**config.mk**
```make
export PLATFORM = asap7
export DESIGN_NAME = univ_reg
export DESIGN_NICKNAME = d
export VERILOG_FILES = /design/src/rtl/cpu_pkg.sv /design/src/rtl/d_flip_flop.sv /design/src/rtl/univ_reg.sv
export SDC_FILE = /design/constraint.sdc
export NUM_CORES = 1
export LEC_CHECK = 0
export ABC_AREA = 1
export BUFFER_PORTS_ARGS = -buffer_cell BUFx2_ASAP7_75t_R
export CAP_MARGIN = 15
export CORE_MARGIN = 0.75
export CORE_UTILIZATION = 53
export CORNER = TC
export DETAILED_ROUTE_END_ITERATION = 7
export PLACE_DENSITY = 0.91
export SYNTH_ARGS = -nofsm -noshare
export SYNTH_HDL_FRONTEND = slang
export SYNTH_SLANG_ARGS = --single-unit
```
**constraint.sdc**
```tcl
# times in ps, capacitances in fF
create_clock -name clk -period 230 [get_ports clk]
set_input_delay 23 -clock clk [delete_from_list [all_inputs] [get_ports clk]]
set_output_delay 23 -clock clk [all_outputs]
set_load 3 [all_outputs]
```
**src/rtl/cpu_pkg.sv**
```systemverilog
// ============================================================================
// Module : cpu_pkg
// Brief  : Shared CPU datapath constants: register op encodings and width.
// Rev    : 1.0  initial release
// ============================================================================
`default_nettype none

package cpu_pkg;

  localparam int DATA_WIDTH = 18;

  localparam logic [2:0] OP_HOLD = 3'b000;
  localparam logic [2:0] OP_LOAD = 3'b001;
  localparam logic [2:0] OP_INC  = 3'b010;
  localparam logic [2:0] OP_DEC  = 3'b011;
  localparam logic [2:0] OP_SHL  = 3'b100;
  localparam logic [2:0] OP_SHR  = 3'b101;
  localparam logic [2:0] OP_ASR  = 3'b110;
  localparam logic [2:0] OP_CLR  = 3'b111;

endpackage : cpu_pkg

`default_nettype wire

```
**src/rtl/d_flip_flop.sv**
```systemverilog
// ============================================================================
// Module : d_flip_flop
// Brief  : Single-bit D flip-flop with synchronous active-high reset.
// Rev    : 1.0  initial release
// ============================================================================
`default_nettype none

module d_flip_flop #(
  parameter logic RESET_VALUE = 1'b0
) (
  input  logic clk,
  input  logic reset,
  input  logic d,
  output logic q
);

  always_ff @(posedge clk) begin
    if (reset) begin
      q <= RESET_VALUE;
    end else begin
      q <= d;
    end
  end

endmodule : d_flip_flop

`default_nettype wire

```
**src/rtl/univ_reg.sv**
```systemverilog
// ============================================================================
// Module : univ_reg
// Brief  : N-bit universal register (load/inc/dec/shift/clear) with carry
//          and zero flags, stored in per-bit d_flip_flop instances.
// Rev    : 1.0  initial release
// ============================================================================
`default_nettype none

module univ_reg
  import cpu_pkg::*;
#(
  parameter int         N           = DATA_WIDTH,
  parameter logic [N-1:0] RESET_VALUE = {N{1'b0}}
) (
  input  logic         clk,
  input  logic         reset,
  input  logic         enable,
  input  logic [2:0]   op,
  input  logic [N-1:0] data_in,
  input  logic         serial_in,
  output logic [N-1:0] data_out,
  output logic         carry_out,
  output logic         zero
);

  localparam logic [N:0]   c_one_wide = {{N{1'b0}}, 1'b1};
  localparam logic [N-1:0] c_one      = {{(N-1){1'b0}}, 1'b1};

  logic [N-1:0] r_q;
  logic         r_carry;
  logic [N-1:0] w_d_next;
  logic         w_carry_next;
  logic [N:0]   w_sum;

  assign w_sum = {1'b0, r_q} + c_one_wide;

  // Disabled or HOLD feeds the flops their own value; reset lives in the flops.
  always_comb begin
    w_d_next     = r_q;
    w_carry_next = r_carry;
    if (enable) begin
      case (op)
        OP_LOAD: begin
          w_d_next     = data_in;
          w_carry_next = 1'b0;
        end
        OP_INC: begin
          w_d_next     = w_sum[N-1:0];
          w_carry_next = w_sum[N];
        end
        OP_DEC: begin
          w_d_next     = r_q - c_one;
          w_carry_next = (r_q == {N{1'b0}});
        end
        OP_SHL: begin
          w_d_next     = {r_q[N-2:0], serial_in};
          w_carry_next = r_q[N-1];
        end
        OP_SHR: begin
          w_d_next     = {serial_in, r_q[N-1:1]};
          w_carry_next = r_q[0];
        end
        OP_ASR: begin
          w_d_next     = {r_q[N-1], r_q[N-1:1]};
          w_carry_next = r_q[0];
        end
        OP_CLR: begin
          w_d_next     = {N{1'b0}};
          w_carry_next = 1'b0;
        end
        default: begin
          w_d_next     = r_q;
          w_carry_next = r_carry;
        end
      endcase
    end
  end

  for (genvar i = 0; i < N; i++) begin : g_bit
    d_flip_flop #(
      .RESET_VALUE (RESET_VALUE[i])
    ) u_ff (
      .clk   (clk),
      .reset (reset),
      .d     (w_d_next[i]),
      .q     (r_q[i])
    );
  end

  d_flip_flop #(
    .RESET_VALUE (1'b0)
  ) u_carry_ff (
    .clk   (clk),
    .reset (reset),
    .d     (w_carry_next),
    .q     (r_carry)
  );

  assign data_out  = r_q;
  assign carry_out = r_carry;
  assign zero      = (r_q == {N{1'b0}});

endmodule : univ_reg

`default_nettype wire
```
# Yosys cells after proc, flatten, opt, wreduce, memory -nomap -nowiden

Cells that the tools add are included.

Register bits: 19
Input bits: 25
Output and inout port bits: 20
Logic and storage cells: 40

Add/sub/neg operators: 2
Equality and inequality tests: 7
Mux-type cells: 2
Bitwise operators: 1
Reductions and logical operators: 9

Operator list:

| operator                                                               | number |
|---|---|
| 18-bit one-hot mux with 7 select lines                                 | 1 |
| 18-bit by 1-bit adder with 19-bit output (second input constant)       | 1 |
| 18-bit zero test                                                       | 1 |
| 18-bit by 1-bit subtractor with 18-bit output (second input constant)  | 1 |
| 3-bit equality test (second input constant)                            | 4 |
| 7-bit nonzero test                                                     | 1 |
| 3-bit by 2-bit equality test with 1-bit output (second input constant) | 2 |
| 6-bit nonzero test                                                     | 1 |
| 1-bit one-hot mux with 5 select lines                                  | 1 |
| 5-bit nonzero test                                                     | 1 |
| 2-bit AND reduction                                                    | 2 |
| 2-bit OR reduction                                                     | 2 |
| 3-bit by 1-bit equality test with 1-bit output (second input constant) | 1 |
| 3-bit AND reduction                                                    | 1 |
| 1-bit NOT                                                              | 1 |

# Depth between registers and ports, before layout

Gate-level depths: netlist of run 1.

Word-level depth: 4
Depth in mapped cells: 9
Gate-level depth less buffers: 8

# Cells and area by module

A second synthesis of run 1 with hierarchy kept.

Cell total of the unflattened synthesis: 401
Area, all modules: 43.317 µm²

Modules (own cells, without submodules):

| module      | instances | cells an instance | area an instance (µm²) | seq. area each (µm²) |
|---|---|---|---|---|
| univ_reg    | 1         | 325               | 33.067                 | 0.000 |
| d_flip_flop | 19        | 4                 | 0.539                  | 0.292 |

# Worst setup path before layout of run 1

Ideal clock, no wire load.

Path kind: register -> register
Start: register g_bit[0].u_ff.q
End: register g_bit[10].u_ff.q
Library setup time: 20.6 ps
Data arrival time: 246.9 ps
Data required time: 209.4 ps
Slack: -37.5 ps
Stages on the path, launching flop included: 9
Path buffers: 0
Clock period less this slack: 267.5 ps
Cell sequence: DFFHQNx1 -> NAND2x2 -> NOR2x2 -> NAND2x2 -> NOR2x2 -> OR3x1 -> NAND2x1 -> NOR2x1 -> AOI21x1

Longest elaborated chain between the ends: 2
Elaborated cells between the ends (all ways): 3
Classes of those cells: 2 x add/sub; 1 x mux

Ends and longest elaborated chain:

| element                                                                                                          | line                           | RTL |
|---|---|---|
| start: declaration                                                                                               | d_flip_flop.sv:14              | `output logic q` |
| start signal: assignment                                                                                         | d_flip_flop.sv:19              | `q <= RESET_VALUE;` |
| start signal: assignment                                                                                         | d_flip_flop.sv:21              | `q <= d;` |
| 18-bit by 1-bit subtractor with 18-bit output / 18-bit by 1-bit adder with 19-bit output (equally long branches) | univ_reg.sv:52, univ_reg.sv:35 |  |
| 18-bit one-hot mux with 7 select lines (*)                                                                       | univ_reg.sv:42                 | `case (op)` |
| end signal: assignment                                                                                           | d_flip_flop.sv:19              |  |
| end signal: assignment                                                                                           | d_flip_flop.sv:21              |  |
| end: declaration                                                                                                 | d_flip_flop.sv:14              |  |

Every way passes the cells marked *; elsewhere a longest branch is shown, timed or not.
A chain may end at the register's enable or synchronous reset.

# Worst setup path in the final report of run 1

Start: register g_bit[4].u_ff.q
End: register g_bit[16].u_ff.q

Longest elaborated chain between the ends: 2
Elaborated cells between the ends (all ways): 3
Classes of those cells: 2 x add/sub; 1 x mux

Ends and longest elaborated chain:

| element                                                                                                          | line |
|---|---|
| start: declaration                                                                                               | d_flip_flop.sv:14 |
| start signal: assignment                                                                                         | d_flip_flop.sv:19 |
| start signal: assignment                                                                                         | d_flip_flop.sv:21 |
| 18-bit by 1-bit subtractor with 18-bit output / 18-bit by 1-bit adder with 19-bit output (equally long branches) | univ_reg.sv:52, univ_reg.sv:35 |
| 18-bit one-hot mux with 7 select lines (*)                                                                       | univ_reg.sv:42 |
| end signal: assignment                                                                                           | d_flip_flop.sv:19 |
| end signal: assignment                                                                                           | d_flip_flop.sv:21 |
| end: declaration                                                                                                 | d_flip_flop.sv:14 |

Marks and branches as above.

==> results.ini, run 1 <==
[yosys]
yosys_warnings=1
ys.flop_type=DFFHQNx1
synth.top_cell.area_share_pct=15.4
syn_inst=333
synth_area_sq_um=35.9
synth.area.top_cells=DFFHQNx1 15%, AOI21x1 10%, AO21x1 10%
ys_types=32
synth_seq_cells=19
yosys.area.top_type=DFFHQNx1
ys_async_sr_fraction_pct=0
synth_nets=358
synth_area_per_cell_sq_um=0.108
ys_seq_area_share_pct=15.4

[setup_path]
worstPathRequired_ps=266
slowest_delay_ps=72
worstPathCellList=BUFx3 > NOR2x2 > NAND2x2 > NOR2x2 > NAND3x2 > NOR2x2 > NOR2x1 > NAND2x1 > AOI21x1
reg2reg_depth=9
worstSetupPathType=register to register
start_kind=register
crit_fanout=7
crit_path_frequent_cell=NOR2x2
cp.arrival_ps=308
cp-end-kind=register
reg2reg_from=g_bit[4].u_ff.q$_SDFFE_PP0P_
r2r-end=g_bit[16].u_ff.q$_SDFFE_PP0P_
critPathSlowestCell=DFFHQNx1
regToRegSetupSlack_ps=-42

[placement]
routabilityCongestion=0.559
dp_hpwl_um=666
dp.cells=459
dpl-instance-area_sq_um=43.3
io_buffers=44

[sta]
timing.final.crit_period_ps=272
fin_crit_sh_pct=118
setup_ws_ps=-42.0
worst_pin_slew_ps=95.9
tns_ps=-540
finalSetupViolations=24
grt_setup_unrepaired=yes
drv_slew=0
fmax_ghz=3.68
clock_skew_ps=3.78
max_slew_margin_pct=70.0
hold_violations=0

[cts]
clk_pin_slew_ps=40
cts-buffers-inserted=3
clock_path_buffers=2
clock_latency_ps=49
cts_tree=done
root_buffer=BUFx2
cts.sinks=19
h-tree-depth=1

[final_layout]
stdcell_count=499
final_cell_area_sq_um=50.2
drive_gt1_share_pct=52.6
fin_nets=465
num-fill-cells=247
area_growth_pct=39.9
num_antenna_cells=0
final_util_pct=75.6

[min_path]
hold_path_end=g_bit[1].u_ff.q$_SDFFE_PP0P_
hold_start=data_in[1]
holdPathStages=4
hold_path.class=input port to register

[detailed_routing]
m2_length_um=361
dr_wl_m3_um=602
top_layer_used=M5
dr_wl_m4_um=140
via_per_inst=7.22
drt_first_iter_violations=58
ant_nets=0
first_pass_iters=4
drc=0
vias=3603
detail_route.wl_per_cell_um=2.29
wl_um=1140

[die]
die_h_um=9.73
die_w_um=9.73
num_rows=30
core-area_sq_um=66.5
ios=45
start_util_pct=54.0
dieArea_sq_um=94.7

[global_route]
grtUsageTotal_pct=12.9
grt_overflow=0
grt_max_degree=20
grt_pass1_wl_um=1610
grt_pass1_vias=3324

[power_and_ir_drop]
ir_worst_vdd_uv=2770
power.density_nw_per_um2=8210
power.total_mw=0.412
leakage_nw=52.0

[outcome]
violations=setup timing
status=finished with violations

[job]
drv_cap=0

==> area by class of cell <==
type | count | area, sq um | area share (%)
clock buffer | 4 | 0.292 | 0.580
timing repair buffer | 140 | 13.6 | 27.2
multi-input combinational | 241 | 27.0 | 53.7
sequential | 19 | 5.58 | 11.1
tap | 60 | 1.75 | 3.48
inverter | 35 | 1.98 | 3.95
==> state kept, by name (all words and copies together) (netlist names) <==
| register | flops |
|---|---|
| g_bit.u_ff.q | 18 |
| u_carry_ff.q | 1 |
==> cells by family (layout without fill, tap and decap cells) <==
group           Yosys count  after routing  synth area share (%)
compound gates          111            111                  34.6
flops                    19             19                  15.4
buf+inv                  73            179                  13.2
simple gates            128            128                  35.8
xor+xnor                  2              2                 0.934
==> layer usage <==
| metal | track usage (%) | vias up |
|---|---|---|
| M3 | 29.2 | 373 |
| M6 | 0 | 0 |
| M1 | - | 1301 |
| M5 | 3.05 | 0 |
| M7 | 0 | - |
| M2 | 27.7 | 1878 |
| M4 | 1.44 | 51 |
==> placed cells by master, fill, tap and decap left out, drive strengths merged <==
cell | synthesis | layout
OA21 | 5 | 5
OA211 | 3 | 3
AOI21 | 31 | 31
DFFHQN | 19 | 19
OR3 | 8 | 8
AOI211 | 5 | 5
AND4 | 2 | 2
NOR3 | 4 | 4
BUF | 38 | 144
AOI221 | 5 | 5
NAND3 | 4 | 4
OR2 | 1 | 1
AND3 | 13 | 13
AND2 | 24 | 24
XOR2 | 2 | 2
NAND2 | 36 | 36
AO221 | 1 | 1
OR4 | 1 | 1
AO21 | 41 | 41
NOR2 | 35 | 35
INV | 35 | 35
OAI21 | 20 | 20
==> through the flow <==
step	setup WS [ps]	hold slack (ps)
3_3_place_gp	-23.3	55.0
5_1_grt	-47.2	10.5
4_1_cts	-36.1	10.2
6_report	-42.0	9.69
2_1_floorplan	-34.2	34.3
3_5_place_dp	-32.4	55.7
==> worst max-delay path by stage <==
stage	startpoint	endpoint	slack (ps)	cells past startpoint
finish	g_bit[4].u_ff.q$_SDFFE_PP0P_	g_bit[16].u_ff.q$_SDFFE_PP0P_	-42	9
detailed placement	g_bit[3].u_ff.q$_SDFFE_PP0P_	g_bit[16].u_ff.q$_SDFFE_PP0P_	-32	8
global route	g_bit[4].u_ff.q$_SDFFE_PP0P_	g_bit[16].u_ff.q$_SDFFE_PP0P_	-47	9
CTS	g_bit[5].u_ff.q$_SDFFE_PP0P_	zero	-36	6
floorplan	g_bit[1].u_ff.q$_SDFFE_PP0P_	g_bit[10].u_ff.q$_SDFFE_PP0P_	-34	8
global placement	g_bit[3].u_ff.q$_SDFFE_PP0P_	g_bit[17].u_ff.q$_SDFFE_PP0P_	-23	8
==> synthesized netlist by cell type, types with 2 or more instances <==
library cell,count
AO21x1,41
AOI21x1,31
INVx1,29
NAND2x1,28
NOR2x1,28
BUFx2,25
AND2x2,24
OAI21x1,20
DFFHQNx1,19
AND3x1,13
BUFx3,11
NAND2x2,8
OR3x1,8
NOR2x2,7
AOI211x1,5
AOI221x1,5
OA21x2,5
INVx2,4
NOR3x1,4
NAND3x1,3
OA211x2,3
BUFx6f,2
==> worst max-delay path, delay by kind of cell (launching register included) <==
kind	cells	cell delay [ps]
simple gates	7	139
compound gates	1	13
buf+inv	1	30
flops	1	72
==> timing repair <==
action	CTS	global route
resized for setup	44	53
hold endpoints to repair	1	0
setup buffers	23	18
setup endpoints to repair	21	27
pin swaps	16	50
hold buffers	1	0
==> power breakdown <==
part	leakage (nW)	internal, mW	total (mW)	switching (mW)
logic	47.2	0.114	0.243	0.129
registers	4.44	0.107	0.116	0.00903
clock network	0.273	0.0178	0.0536	0.0358
(Power assumes the default switching activity.)
==> run 2: changes to the inputs <==
--- a/config.mk
+++ b/config.mk
@@ -6,13 +6,13 @@
 export NUM_CORES = 1
 export LEC_CHECK = 0
 export ABC_AREA = 1
-export BUFFER_PORTS_ARGS = -buffer_cell BUFx2_ASAP7_75t_R
 export CAP_MARGIN = 15
 export CORE_MARGIN = 0.75
-export CORE_UTILIZATION = 53
+export CORE_UTILIZATION = 58
 export CORNER = TC
 export DETAILED_ROUTE_END_ITERATION = 7
-export PLACE_DENSITY = 0.91
+export DONT_BUFFER_PORTS = 1
+export PLACE_DENSITY = 0.9
 export SYNTH_ARGS = -nofsm -noshare
 export SYNTH_HDL_FRONTEND = slang
 export SYNTH_SLANG_ARGS = --single-unit
==> run 2 against run 1 <==
Against the previous run: the run still ends with setup timing unresolved; power is 3.2% lower; via count is 2.1% lower; non-clock buffer count is 26 lower; clock power is 2% higher; flip-flop and latch count stayed put; final cell count is 6.0% lower; critical endpoint is now zero; highest routed layer unchanged.
==> results.ini, run 2 (synthesis results as in run 1) <==
[cts]
cts_tree=done  ; unchanged
root_buffer=BUFx2  ; unchanged
clk_pin_slew_ps=40  ; about the same
cts-buffers-inserted=3  ; unchanged
clock_latency_ps=50  ; was 49 ps
cts.sinks=19  ; unchanged
h-tree-depth=1  ; unchanged
clock_path_buffers=2  ; unchanged

[placement]
dpl-instance-area_sq_um=40.8  ; was 43.3 sq um
post-place-ws_ps=-25.1  ; was -32.4 ps
dp_hpwl_um=666  ; about the same
routabilityCongestion=0.581  ; was 0.559
io_buffers=0  ; was 44

[detailed_routing]
dr_wl_m3_um=585  ; was 602 um
drc=0  ; unchanged
wl_um=1150  ; was 1140 um
via_per_inst=7.52  ; was 7.22
ant_nets=0  ; unchanged
top_layer_used=M5  ; unchanged
first_pass_iters=4  ; unchanged
vias=3529  ; was 3603
drt_first_iter_violations=38  ; was 58
m2_length_um=335  ; was 361 um
detail_route.wl_per_cell_um=2.45  ; was 2.29 um
dr_wl_m4_um=177  ; was 140 um

[final_layout]
final_common_cell=BUFx3  ; unchanged
regMostFlops=g_bit.u_ff.q  ; unchanged
num-fill-cells=219  ; was 247
num_antenna_cells=0  ; unchanged
final_cell_area_sq_um=47.3  ; was 50.2 sq um
final_cell_mix=81 x BUFx3, 41 x AO21x1, 31 x AOI21x1, 24 x NAND2x1  ; was 68 x BUFx3, 42 x BUFx2, 41 x AO21x1, 33 x BUFx6f, 31 x AOI21x1
fin_nets=439  ; was 465
largest_register_ffs=18  ; unchanged
top_regs=g_bit.u_ff.q: 18 flops, u_carry_ff.q: 1 flops  ; unchanged
area_growth_pct=31.6  ; was 39.9%
drive_gt1_share_pct=48.9  ; was 52.6%

[sta]
timing.final.crit_period_ps=271  ; was 272 ps
tns_ps=-576  ; was -540 ps
finalSetupViolations=22  ; was 24
holdWs_ps=4.82  ; was 9.69 ps
setup_ws_ps=-40.5  ; was -42.0 ps
hold_violations=0  ; unchanged
clock_skew_ps=3.45  ; was 3.78 ps
grt_setup_unrepaired=yes  ; unchanged
fmax_ghz=3.70  ; was 3.68 GHz
worst_pin_slew_ps=95.3  ; was 95.9 ps
fin_crit_sh_pct=118  ; about the same
max_slew_margin_pct=70.2  ; was 70.0%
drv_slew=0  ; unchanged

[die]
dieArea_sq_um=87.8  ; was 94.7 sq um
die_h_um=9.37  ; was 9.73 um
start_util_pct=60.7  ; was 54.0%
ios=45  ; unchanged
die_w_um=9.37  ; was 9.73 um
num_rows=28  ; was 30
core-area_sq_um=59.2  ; was 66.5 sq um

[global_route]
grt_pass1_vias=3319  ; was 3324
grt_pass1_wl_um=1660  ; was 1610 um
grtUsageTotal_pct=15.3  ; was 12.9%
grt_overflow=0  ; unchanged
grt_max_degree=20  ; unchanged

[setup_path]
start_kind=register  ; unchanged
worstSetupPathType=register to output port  ; was register to register
cp-end-kind=output port  ; was register
worstPathRequired_ps=207  ; was 266 ps
crit_fanout=2  ; was 7
cp.arrival_ps=248  ; was 308 ps

[job]
drv_cap=0  ; unchanged

[min_path]
hold_path.class=input port to register  ; unchanged

[outcome]
violations=setup timing  ; unchanged
status=finished with violations  ; unchanged

[power_and_ir_drop]
power.density_nw_per_um2=8450  ; was 8210 nW/um^2
leakage_nw=47.8  ; was 52.0 nW
ir_worst_vdd_uv=2560  ; was 2770 uV

## run 2: cell count changes in the layout (fill, tap and decap cells not counted), sizes merged
cell	delta
BUF	-26
## run 2: through the flow
stage	utilization (%)	cells	total power, mW
5_1_grt	79.9	469	0.407
6_report	79.9	469	0.399
4_1_cts	77.1	461	0.374
3_5_place_dp	68.9	421	0.295
2_1_floorplan	-	333	0.260
3_3_place_gp	68.9	421	0.291
## run 2: layout make-up
cell class                      count  area [sq um]  area share [%]
Inverter                           35          2.07            4.38
Timing Repair Buffer              114          11.1            23.6
Clock buffer                        4         0.292           0.617
Sequential cell                    19          5.55            11.8
Tap cell                           56          1.63            3.45
Multi-Input combinational cell    241          26.6            56.2
## run 2: timing repair
item,4_1_cts,5_1_grt
endpoints found under the hold margin,19,0
pin swaps,34,27
hold buffers,10,0
endpoints found under the setup margin,19,29
resized for setup,39,38
setup buffers,28,13
## run 2: path summary, 6_finish.rpt
check                                     from                      endpoint  slack, ps  depth (start not counted)
setup / recovery  g_bit[4].u_ff.q$_SDFFE_PP0P_                          zero        -41                          6
hold / removal                          enable  g_bit[0].u_ff.q$_SDFFE_PP0P_          5                          3
setup reg to reg  g_bit[4].u_ff.q$_SDFFE_PP0P_     u_carry_ff.q$_SDFFE_PP0P_        -39                          8
hold reg to reg      u_carry_ff.q$_SDFFE_PP0P_     u_carry_ff.q$_SDFFE_PP0P_         68                          2
## run 2: worst max-delay path, stage by stage, from the launching register on
cell,delay [ps]
DFFHQNx1,74
NAND2x2,16
NOR2x1,19
NAND2x2,15
NOR2x2,12
AND4x2,39
BUFx6f,21
## run 2: layer usage
metal  up-vias  global-route usage, %
M1        1249                      -
M5           0                   4.23
M7           -                      0
M3         372                   33.3
M2        1847                   30.9
M6           0                      0
M4          61                   5.11
## run 2: report_power, final
| part | switching, mW | internal (mW) |
|---|---|---|
| clock network | 0.0370 | 0.0178 |
| registers | 0.00743 | 0.107 |
| logic | 0.127 | 0.103 |
==> run 3: changes to the inputs <==
--- a/config.mk
+++ b/config.mk
@@ -12,7 +12,9 @@
 export CORNER = TC
 export DETAILED_ROUTE_END_ITERATION = 7
 export DONT_BUFFER_PORTS = 1
+export HOLD_SLACK_MARGIN = 6.0
 export PLACE_DENSITY = 0.9
+export RECOVER_POWER = 100
 export SYNTH_ARGS = -nofsm -noshare
 export SYNTH_HDL_FRONTEND = slang
 export SYNTH_SLANG_ARGS = --single-unit
==> run 3 against run 2 <==
Against the previous run: the flow still finishes with violations (setup timing); clock skew shrank 0.20 ps; die area is the same; cell area grew 0.31%; flip-flop and latch count unchanged; critical endpoint is now u_carry_ff.q$_SDFFE_PP0P_; largest cell class unchanged.
==> results.ini, run 3 (synthesis results as in run 1) <==
[outcome]
status=finished with violations  ; unchanged
violations=setup timing  ; unchanged

[die]
num_rows=28  ; unchanged
die_w_um=9.37  ; unchanged
die_h_um=9.37  ; unchanged
start_util_pct=60.7  ; unchanged
ios=45  ; unchanged
core-area_sq_um=59.2  ; unchanged
dieArea_sq_um=87.8  ; unchanged

[detailed_routing]
dr_wl_m4_um=183  ; was 177 um
drt_first_iter_violations=69  ; was 38
wl_um=1170  ; was 1150 um
vias=3649  ; was 3529
detail_route.wl_per_cell_um=2.48  ; was 2.45 um
dr_wl_m3_um=586  ; was 585 um
ant_nets=0  ; unchanged
top_layer_used=M5  ; unchanged
drc=0  ; unchanged
m2_length_um=342  ; was 335 um
via_per_inst=7.73  ; was 7.52
first_pass_iters=4  ; unchanged

[sta]
clock_skew_ps=3.25  ; was 3.45 ps
setup_ws_ps=-37.3  ; was -40.5 ps
drv_slew=0  ; unchanged
fin_crit_sh_pct=116  ; was 118%
tns_ps=-550  ; was -576 ps
holdWs_ps=10.0  ; was 4.82 ps
grt_setup_unrepaired=yes  ; unchanged
hold_violations=0  ; unchanged
max_slew_margin_pct=69.6  ; was 70.2%
timing.final.crit_period_ps=267  ; was 271 ps
fmax_ghz=3.74  ; was 3.70 GHz
worst_pin_slew_ps=97.4  ; was 95.3 ps
finalSetupViolations=22  ; unchanged

[final_layout]
stdcell_count=472  ; was 469
final_cell_area_sq_um=47.4  ; was 47.3 sq um
top_regs=g_bit.u_ff.q: 18 flops, u_carry_ff.q: 1 flops  ; unchanged
fin_nets=442  ; was 439
largest_register_ffs=18  ; unchanged
final_common_cell=BUFx3  ; unchanged
regMostFlops=g_bit.u_ff.q  ; unchanged
final_cell_mix=78 x BUFx3, 41 x AO21x1, 31 x AOI21x1, 24 x NAND2x1  ; was 81 x BUFx3, 41 x AO21x1, 31 x AOI21x1, 24 x NAND2x1
num_antenna_cells=0  ; unchanged
area_growth_pct=32.0  ; was 31.6%
drive_gt1_share_pct=48.8  ; was 48.9%

[setup_path]
slowest_delay_ps=75  ; was 74 ps
worstPathRequired_ps=268  ; was 207 ps
worstSetupPathType=register to register  ; was register to output port
cp.arrival_ps=305  ; was 248 ps
critPathSlowestCell=DFFHQNx2  ; was DFFHQNx1
cp-end-kind=register  ; was output port
crit_fanout=5  ; was 2
start_kind=register  ; unchanged
worstPathCellList=BUFx6f > NOR2x2 > NAND2x2 > NOR2x2 > NAND3x2 > BUFx6f > OR4x2 > AOI21x1  ; was NAND2x2 > NOR2x1 > NAND2x2 > NOR2x2 > AND4x2 > BUFx6f

[cts]
cts-buffers-inserted=3  ; unchanged
clock_latency_ps=49  ; was 50 ps
h-tree-depth=1  ; unchanged
cts.sinks=19  ; unchanged
clock_path_buffers=2  ; unchanged
root_buffer=BUFx2  ; unchanged
clk_pin_slew_ps=37  ; was 40 ps
cts_tree=done  ; unchanged

[global_route]
grt_max_degree=20  ; unchanged
grt_pass1_vias=3328  ; was 3319
grt_pass1_wl_um=1670  ; was 1660 um
grt_overflow=0  ; unchanged
grtUsageTotal_pct=15.4  ; was 15.3%

[job]
drv_cap=0  ; unchanged

[power_and_ir_drop]
leakage_nw=47.8  ; about the same
p_switching_mw=0.170  ; was 0.172 mW
clkPwrFrac_pct=13.3  ; was 13.7%
seqPwrFrac_pct=28.6  ; was 28.5%
internal_power_mw=0.228  ; about the same
power.total_mw=0.398  ; was 0.399 mW
power.density_nw_per_um2=8400  ; was 8450 nW/um^2
comb_power_share_pct=58.1  ; was 57.7%
ir_worst_vdd_uv=2220  ; was 2560 uV
p_sw_share_pct=42.7  ; was 42.9%

[placement]
io_buffers=0  ; unchanged
dp_hpwl_um=666  ; unchanged
routabilityCongestion=0.581  ; unchanged
dpl-instance-area_sq_um=40.8  ; unchanged
dp.cells=421  ; unchanged

[min_path]
hold_path.class=input port to register  ; unchanged

## run 3: final cells by class
cell class,instances,area (sq um)
multi-input cells,241,26.6
repair buffers,117,11.3
clock buffers,4,0.292
inverters,35,2.04
fillers,228,11.8
flip-flops and latches,19,5.55
well taps,56,1.63
## run 3: per-layer routing
metal	GRT usage (%)	up-vias
M7	0	-
M6	0	0
M5	4.23	0
M4	5.16	66
M3	33.8	400
M2	30.9	1929
M1	-	1254
## run 3: power by group through the flow
stage	Sequential (mW)	Combinational, mW	Clock [mW]
global placement	0.120	0.171	0
CTS	0.114	0.210	0.0517
floorplan	0.117	0.142	0
detailed placement	0.121	0.174	0
global route	0.114	0.237	0.0563
finish	0.114	0.231	0.0530
## run 3: final timing paths
path / from / to / slack, ps / cells past startpoint
hold / removal: data_in[16] / g_bit[16].u_ff.q$_SDFFE_PP0P_ / 10 / 5
setup reg to reg: g_bit[0].u_ff.q$_SDFFE_PP0P_ / u_carry_ff.q$_SDFFE_PP0P_ / -37 / 8
setup / recovery: g_bit[0].u_ff.q$_SDFFE_PP0P_ / u_carry_ff.q$_SDFFE_PP0P_ / -37 / 8
hold reg to reg: u_carry_ff.q$_SDFFE_PP0P_ / u_carry_ff.q$_SDFFE_PP0P_ / 69 / 2
## run 3: stage by stage
stage / utilization [%] / setup WS (ps)
global placement: 68.9 / -18.0
global route: 80.1 / -45.4
detailed placement: 68.9 / -25.1
floorplan: - / -34.2
CTS: 77.4 / -30.4
finish: 80.1 / -37.3
## run 3: worst max-delay path: cells and delay by family (launching register included)
family	cells	cell delay, ps
AO/OA/AOI/OAI	1	14
buffers and inverters	2	50
flip-flops	1	75
AND/OR/NAND/NOR	5	113
## run 3: timing repair
item	4_1_cts	5_1_grt
gates cloned	0	0
setup buffers	28	13
hold endpoints to repair	19	0
resized for setup	39	38
endpoints found under the setup margin	19	29
pin swaps	34	27
hold buffers	13	0
